$ cat src/rtl/snn_window_ctrl.sv
// -----------------------------------------------------------------------------
// snn_window_ctrl
//
// Inference sequencer for the 8-3-10 spiking network. A start request clears
// the LIF neurons and spike counters, lets the network evolve for WINDOW
// timesteps, then walks the NUM_CLASSES spike counters one per cycle through
// an external select mux. It tracks the running argmax and reports class,
// count and tie flag over a valid/ready handshake.
//
// Ports:
//   clk_i          clock
//   rst_ni         asynchronous active-low reset
//   start_i        classification request (sampled only in IDLE)
//   abort_i        cancel an in-flight window (CLEAR/RUN/SCAN only)
//   busy_o         high whenever the sequencer is not IDLE
//   net_clear_o    one-cycle clear pulse to neurons and spike counters
//   net_en_o       timestep enable to neurons and spike counters
//   count_sel_o    counter index for the external count mux (0 outside SCAN)
//   count_i        spike count selected by count_sel_o (same cycle)
//   result_valid_o result available
//   result_ready_i consumer accepts result
//   class_o        argmax class index (lowest index wins on a tie)
//   max_count_o    spike count of class_o
//   tie_o          more than one class holds max_count_o
// -----------------------------------------------------------------------------
module snn_window_ctrl #(
    parameter int NUM_CLASSES = 10,
    parameter int WIDTH_P     = 8,
    parameter int WINDOW      = 64,
    parameter int WIN_W       = 8
) (
    input  logic               clk_i,
    input  logic               rst_ni,
    input  logic               start_i,
    input  logic               abort_i,
    output logic               busy_o,
    output logic               net_clear_o,
    output logic               net_en_o,
    output logic [3:0]         count_sel_o,
    input  logic [WIDTH_P-1:0] count_i,
    output logic               result_valid_o,
    input  logic               result_ready_i,
    output logic [3:0]         class_o,
    output logic [WIDTH_P-1:0] max_count_o,
    output logic               tie_o
);

    typedef enum logic [2:0] {
        S_IDLE  = 3'd0,
        S_CLEAR = 3'd1,
        S_RUN   = 3'd2,
        S_SCAN  = 3'd3,
        S_DONE  = 3'd4
    } state_t;

    localparam logic [WIN_W-1:0] TS_LAST  = WIN_W'(WINDOW - 1);
    localparam logic [3:0]       IDX_LAST = 4'(NUM_CLASSES - 1);

    state_t             state_q, state_d;
    logic [WIN_W-1:0]   ts_q, ts_d;
    logic [3:0]         idx_q, idx_d;
    logic [WIDTH_P-1:0] max_q, max_d;
    logic [3:0]         class_q, class_d;
    logic               tie_q, tie_d;

    // ------------------------------------------------------------------
    // State and datapath registers
    // ------------------------------------------------------------------
    always_ff @(posedge clk_i or negedge rst_ni) begin
        if (!rst_ni) begin
            state_q <= S_IDLE;
            ts_q    <= '0;
            idx_q   <= '0;
            max_q   <= '0;
            class_q <= '0;
            tie_q   <= 1'b0;
        end else begin
            state_q <= state_d;
            ts_q    <= ts_d;
            idx_q   <= idx_d;
            max_q   <= max_d;
            class_q <= class_d;
            tie_q   <= tie_d;
        end
    end

    // ------------------------------------------------------------------
    // Next-state logic
    // ------------------------------------------------------------------
    always_comb begin
        state_d = state_q;
        case (state_q)
            S_IDLE: begin
                // abort has no meaning here, so start always wins
                if (start_i) state_d = S_CLEAR;
            end
            S_CLEAR: begin
                state_d = abort_i ? S_IDLE : S_RUN;
            end
            S_RUN: begin
                if (abort_i)              state_d = S_IDLE;
                else if (ts_q == TS_LAST) state_d = S_SCAN;
            end
            S_SCAN: begin
                if (abort_i)                state_d = S_IDLE;
                else if (idx_q == IDX_LAST) state_d = S_DONE;
            end
            S_DONE: begin
                if (result_ready_i) state_d = S_IDLE;
            end
            default: state_d = S_IDLE;
        endcase
    end

    // ------------------------------------------------------------------
    // Timestep counter, scan index and running argmax
    // ------------------------------------------------------------------
    always_comb begin
        ts_d    = ts_q;
        idx_d   = idx_q;
        max_d   = max_q;
        class_d = class_q;
        tie_d   = tie_q;
        case (state_q)
            S_CLEAR: begin
                ts_d = '0;
            end
            S_RUN: begin
                idx_d = '0;
                // restart the counter on the last step so it never has to
                // represent WINDOW itself
                if (ts_q == TS_LAST) ts_d = '0;
                else                 ts_d = ts_q + WIN_W'(1);
            end
            S_SCAN: begin
                // an abort edge leaves the partial result untouched
                if (!abort_i) begin
                    idx_d = (idx_q == IDX_LAST) ? 4'd0 : idx_q + 4'd1;
                    if (idx_q == 4'd0) begin
                        max_d   = count_i;
                        class_d = 4'd0;
                        tie_d   = 1'b0;
                    end else if (count_i > max_q) begin
                        max_d   = count_i;
                        class_d = idx_q;
                        tie_d   = 1'b0;
                    end else if (count_i == max_q) begin
                        // keep the earlier class: lowest index wins
                        tie_d = 1'b1;
                    end
                end
            end
            default: ;
        endcase
    end

    // ------------------------------------------------------------------
    // Outputs: decoded from state and registers only
    // ------------------------------------------------------------------
    always_comb begin
        busy_o         = (state_q != S_IDLE);
        net_clear_o    = (state_q == S_CLEAR);
        net_en_o       = (state_q == S_RUN);
        result_valid_o = (state_q == S_DONE);
        count_sel_o    = (state_q == S_SCAN) ? idx_q : 4'd0;
        class_o        = class_q;
        max_count_o    = max_q;
        tie_o          = tie_q;
    end

endmodule

$ cat config.mk
export PLATFORM = ihp-sg13g2
export DESIGN_NAME = snn_window_ctrl
export DESIGN_NICKNAME = d
export VERILOG_FILES = /design/src/rtl/snn_window_ctrl.sv
export SDC_FILE = /design/constraint.sdc
export NUM_CORES = 1
export LEC_CHECK = 0
export ABC_AREA = 1
export CAP_MARGIN = 20
export CORE_MARGIN = 25
export CORE_UTILIZATION = 30
export CTS_CLUSTER_DIAMETER = 30
export CTS_CLUSTER_SIZE = 4
export DETAILED_ROUTE_END_ITERATION = 8
export DONT_BUFFER_PORTS = 1
export SYNTH_ARGS = -nofsm -noshare
export SYNTH_HDL_FRONTEND = slang
export SYNTH_SLANG_ARGS = --single-unit
$ cat constraint.sdc
create_clock -name clk_i -period 2.7 [get_ports clk_i]
set_clock_uncertainty 0.15 [all_clocks]
set_input_delay 0.27 -clock clk_i [delete_from_list [all_inputs] [get_ports clk_i]]
set_output_delay 0.27 -clock clk_i [all_outputs]
set_load 0.03 [all_outputs]
==> results of run 1 <==
==> synthesized netlist by cell type (2+ instances only) <==
cell      count  area share (%)
nor2_2        5             1.9
nor2b_1       4             1.3
nor4_1        2            0.77
nand3b_1      2            0.90
dfrbpq_1     28              48
nand3_1      22             7.0
o21ai_1      11             3.5
nor2_1       14             3.6
a21oi_1       9             2.9
inv_2         2            0.51
nand2_1      53              14
nand2_2       5             1.9
inv_1        32             6.1
nor3_1        9             2.9
nand2b_1      5             1.6
buf_4         2             1.0
==> power by group through the flow <==
stage	sequential [uW]	clock (uW)	combinational (uW)
2_1_floorplan	881	0	307
3_3_place_gp	914	0	362
3_5_place_dp	914	0	366
4_1_cts	906	159	367
5_1_grt	918	176	418
6_report	899	152	361
==> state kept, by name, summed over array words and instances (netlist names) <==
| register | count |
|---|---|
| tie_o | 1 |
| ts_q | 8 |
| idx_q | 4 |
| state_q | 3 |
| class_o | 4 |
| max_count_o | 8 |
==> area by class of cell <==
cell class                 count  area (um2)
timing repair buffer           5        38.1
inverter                      34         189
clock buffer                   5        72.6
sequential                    28        1370
multi-input combinational    144        1230
fill                         617        6220
==> worst max-delay path: stages, from the launching register on <==
cell      delay (ps)
dfrbpq_1         290
inv_1             80
nand2_1           40
o21ai_1           70
nor3_1           180
nand2_1           90
nand2_1           40
nand2_1           50
nand2_1           40
nand2_1           60
nand2_2           80
nand2_2          100
buf_1            150
nand2_1           50
nand2_1           50
==> through the flow <==
step	cells	power (uW)	setup WS [ps]	hold slack [ps]	instance area, um2
floorplan	210	1190	1380	107	2830
global placement	211	1280	1070	123	2830
detailed placement	211	1280	1040	136	2830
CTS	216	1430	1030	22.0	2900
global route	216	1510	879	7.34	2900
finish	216	1410	1070	23.7	2900
==> path summary, 6_finish.rpt <==
kind / from / endpoint / slack (ps) / cells past startpoint
min in group clk_i: count_i[5] / max_count_o[5] / 30 / 2
worst min-delay path: rst_ni / ts_q[7] / 20 / 0
worst max register to register: max_count_o[4] / max_count_o[4] / 1070 / 14
max in group asynchronous: rst_ni / idx_q[1] / 2350 / 0
worst max-delay path: max_count_o[4] / max_count_o[4] / 1070 / 14
worst min register to register: ts_q[7] / ts_q[7] / 150 / 1
==> cell families after synthesis <==
logic type,Yosys count
DFF,28
and+or+nand+nor,122
AOI/OAI and AO/OA,21
xor gates and xnor gates,1
buffers and inverters,38
==> per-layer routing <==
layer,up-vias,GRT usage [%],wire [um]
Metal5,-,0,0
Metal4,0,0,15
Metal3,4,6.22,2540
Metal2,505,7.09,2400
Metal1,698,-,-
==> impl_metrics.py, run 1 <==
metrics = {
    "logic_synthesis": {
        "ys_types": 21,
        "synth_ff_type": "dfrbpq_1",
        "synthMuxAreaShare_pct": 0,
        "syn_nets": 223,
        "synth-seq-cells": 28,
        "yosys_warnings": 1,
        "synth_comb_area_leader": "simple AND/OR/NAND/NOR gates",
        "yosys.area_share.simple_pct": 36.0,
        "synth_area_per_cell_um2": 13.5,
        "synth_compound_area_share_pct": 6.78,
        "synth_cells": 210,
        "synth-xor-area-share_pct": 0.512,
        "ys_seq_area_share_pct": 48.4,
        "netlist_area_um2": 2830,
    },
    "floorplanning": {
        "start_util_pct": 31.1,
        "core-area_um2": 9120,
        "die_h_um": 147,
        "rows": 25,
        "die_x_um": 147,
        "fp.dieArea_um2": 21700,
        "num_io_pins": 34,
        "num_tap_cells": 0,
    },
    "setup_path": {
        "critPathKind": "reg2reg",
        "cp.required_ps": 2630,
        "end_kind": "register",
        "worstPathMaxFanout": 8,
        "start_kind": "register",
        "critPathArrivalTime_ps": 1560,
    },
    "pwr": {
        "combPwrFrac_pct": 25.6,
        "swShare_pct": 33.6,
        "power.switching_uw": 474,
        "powerDensity_nw_per_um2": 487,
        "clkPwrFrac_pct": 10.8,
        "seqPwrFrac_pct": 63.7,
        "p_leak_uw": 0.397,
        "peakVddDrop_mv": 7.87,
        "power.internal_uw": 938,
    },
    "routing": {
        "wire_per_inst_um": 22.9,
        "drt-vias-per-instance": 5.59,
        "vias": 1207,
        "wl_um": 4950,
        "detail_route.first_pass.iterations": 4,
        "route.detailed.drc": 0,
        "drt_iter0_markers": 47,
        "drtAntennaViolNets": 0,
    },
    "layout": {
        "nets": 231,
        "final_cell_mix": "nand2_1 (53), inv_1 (32), dfrbpq_1 (28), nand3_1 (22), nor2_1 (14)",
        "syn_to_final_growth_pct": 2.30,
        "antenna_cells": 0,
        "utilization_pct": 31.8,
        "drive_gt1_share_pct": 8.80,
        "final_common_cell": "nand2_1",
    },
    "cts": {
        "cts_resized": 0,
        "cts_hold_buf": 0,
        "clkTransAtPathRegs_ps": 50,
        "worstSkewPairLatency_ps": 190,
        "cts_buffer_depth": 2,
        "postCtsSetupRepairBufs": 0,
        "clock_sinks": 28,
        "cts_tree": "done",
        "cts-root-buf": "buf_4",
        "cts-buffers-inserted": 5,
        "htree_levels": 2,
    },
    "timing": {
        "relSlewSlack_pct": 79.8,
        "rsz0062_at_grt": "no",
        "setup_viol": 0,
        "period_share_pct": 60.4,
        "max_freq_ghz": 0.613,
        "period_minus_slack_ps": 1630,
        "final_max_slew_viol_count": 0,
        "setup_tns_ps": 0,
        "drv_fanout": 0,
        "worstMarginPinSlew_ps": 507,
        "finalHoldViolCount": 0,
    },
    "grt": {
        "grt_pass1_wl_um": 7960,
        "grt_pass1_vias": 1307,
        "antenna_found_initial": 0,
        "grt_use_total_pct": 3.31,
        "overflow": 0,
        "grt_max_degree": 29,
    },
    "place": {
        "io_buffers": 0,
        "finalWeightedCongestion": 0.507,
        "hpwl_um": 4010,
    },
    "run_status": {
        "outcome": "complete, no violations",
    },
    "flow_run": {
        "drv_cap": 0,
    },
    "hold_path": {
        "hold_class": "in2async",
    },
}
(Power assumes the default switching activity.)
==> inputs of run 2 (changes only) <==
==> constraint.sdc (replaced) <==
create_clock -name clk_i -period 1.5 [get_ports clk_i]
set_clock_uncertainty 0.15 [all_clocks]
set_input_delay 0.15 -clock clk_i [delete_from_list [all_inputs] [get_ports clk_i]]
set_output_delay 0.15 -clock clk_i [all_outputs]
set_load 0.03 [all_outputs]
==> run 2 against run 1 <==
Power up 89%. Maximum frequency grew 21%. Die area stayed put. Critical endpoint unchanged.
==> impl_metrics.py, run 2 (same netlist as run 1, synthesis figures left out) <==
metrics = {
    "run_status": {
        "outcome": "complete, no violations",
    },
    "floorplanning": {
        "num_tap_cells": 0,
        "core-area_um2": 9120,
        "die_h_um": 147,
        "start_util_pct": 31.1,
        "fp.dieArea_um2": 21700,
        "die_x_um": 147,
        "num_io_pins": 34,
        "rows": 25,
    },
    "routing": {
        "route.detailed.drc": 0,
        "drt_iter0_markers": 45,
        "drtAntennaViolNets": 0,
        "vias": 1367,
        "drt-vias-per-instance": 5.53,
        "wire_per_inst_um": 22.1,
        "wl_um": 5460,
        "detail_route.first_pass.iterations": 4,
    },
    "grt": {
        "grtUsagemetal3_pct": 6.15,
        "grt_pass1_wl_um": 8590,
        "overflow": 0,
        "grt_pass1_vias": 1402,
        "grtUsagemetal2_pct": 8.11,
        "grt_max_degree": 29,
        "busiest_layer": "Metal2",
        "grt_use_total_pct": 3.51,
        "antenna_found_initial": 0,
        "use_metal4_pct": 0,
    },
    "layout": {
        "syn_to_final_growth_pct": 14.7,
        "seq_area_um2": 1370,
        "final_common_cell": "nand2_1",
        "final_cell_mix": "nand2_1 (53), inv_1 (32), dfrbpq_1 (28), nand3_1 (22), buf_1 (20)",
        "antenna_cells": 0,
        "drive_gt1_share_pct": 9.31,
        "multi_input_area_um2": 1230,
        "nets": 262,
        "fillCellCount": 599,
    },
    "cts": {
        "cts-root-buf": "buf_4",
        "cts_tree": "done",
        "cts-buffers-inserted": 5,
        "htree_levels": 2,
        "clkTransAtPathRegs_ps": 50,
        "cts_buffer_depth": 2,
        "worstSkewPairLatency_ps": 190,
        "clock_sinks": 28,
    },
    "setup_path": {
        "end_kind": "register",
        "path_cells": "inv_1 > nand2_1 > nand2_2 > nor4_1 > nand3_1 > nand2_1 > nand2_2 > nand2_2 > buf_4 > nand2_1 > nand2_1",
        "r2r_slack_ps": 150,
        "rr_startpoint": "max_count_o[3]",
        "crit_family": "simple AND/OR/NAND/NOR gates",
        "critPathMaxStageDelay_ps": 220,
        "worstPathMaxFanout": 5,
        "r2r_end": "max_count_o[4]",
        "r2r_cells": 11,
        "cp_num_cells": 11,
        "critPathKind": "reg2reg",
        "path_buf_inv": 2,
        "worst_path_most_repeated_cell": "nand2_1",
        "worstSetupEndpoint": "max_count_o[4]",
        "crit_slowest_cell": "dfrbpq_1",
        "cp.required_ps": 1430,
        "start_kind": "register",
        "critPathArrivalTime_ps": 1280,
        "startpoint": "max_count_o[3]",
    },
    "timing": {
        "period_share_pct": 89.9,
        "setup_viol": 0,
        "worstMarginPinSlew_ps": 323,
        "max_freq_ghz": 0.742,
        "period_minus_slack_ps": 1350,
        "relSlewSlack_pct": 87.1,
        "setup_tns_ps": 0,
        "drv_fanout": 0,
        "finalHoldViolCount": 0,
        "hold_ws_ps": 81.3,
        "final_max_slew_viol_count": 0,
        "rsz0062_at_grt": "no",
    },
    "pwr": {
        "power.switching_uw": 896,
        "power.internal_uw": 1770,
        "combPwrFrac_pct": 33.5,
        "seqPwrFrac_pct": 56.2,
        "swShare_pct": 33.6,
        "clkPwrFrac_pct": 10.2,
        "powerDensity_nw_per_um2": 820,
        "p_leak_uw": 0.379,
        "peakVddDrop_mv": 6.50,
    },
    "place": {
        "finalWeightedCongestion": 0.506,
        "io_buffers": 0,
        "hpwl_um": 4130,
    },
    "flow_run": {
        "drv_cap": 0,
    },
    "hold_path": {
        "hold_class": "in2reg",
    },
}
[run 2: cell count changes in the layout (fill, tap and decap cells not counted)]
cell	previous run	this run
buf_1	4	20
buf_4	5	6
dlygate4sd3_1	0	11
buf_2	1	3
buf_8	0	1
[run 2: layout make-up]
class | count | share of cell area, %
inverters | 34 | 5.80
multi-input cells | 144 | 37.8
clock buffers | 5 | 2.23
flip-flops and latches | 28 | 42.2
repair buffers | 36 | 12.0
[run 2: how the worst min path moves through the flow]
stage	startpoint	to	slack [ps]	cells past startpoint
detailed placement	count_i[6]	max_count_o[6]	110	2
global route	start_i	state_q[2]	90	3
CTS	start_i	state_q[0]	70	3
global placement	rst_ni	ts_q[6]	110	0
finish	start_i	state_q[0]	80	3
floorplan	rst_ni	class_o[0]	100	0
[run 2: stage by stage]
stage	instance area (um2)	power (uW)	std cells	utilization (%)	worst slack, ps
global placement	2940	2360	224	32.2	139
finish	3250	2670	247	35.7	151
CTS	3190	2680	240	35.0	103
detailed placement	2940	2380	224	32.2	112
global route	3250	2860	247	35.7	5.12
floorplan	2830	2140	210	-	182
[run 2: layer usage]
layer   up-vias  routed length, um  share of wire (%)
Metal1      760                  -                  -
Metal2      591               2740                 50
Metal3       16               2660                 49
Metal4        0                 64                1.2
Metal5        -                  0                  0
[run 2: repair_timing]
action,CTS,global route
setup buffers,0,3
gates resized for setup,0,2
setup endpoints to repair,0,14
hold buffers,11,0
endpoints found under the hold margin,39,0
[run 2: power by group through the flow]
stage                     Clock [uW]  Combinational (uW)  Sequential [uW]
after floorplan                    0                 553             1590
after global placement             0                 850             1510
after detailed placement           0                 862             1520
after CTS                        288                 892             1500
after global routing             319                1020             1520
final                            273                 894             1500
[run 2: worst min-delay path: stages]
cell	delay [ps]
o21ai_1	80
nand3b_1	100
o21ai_1	60
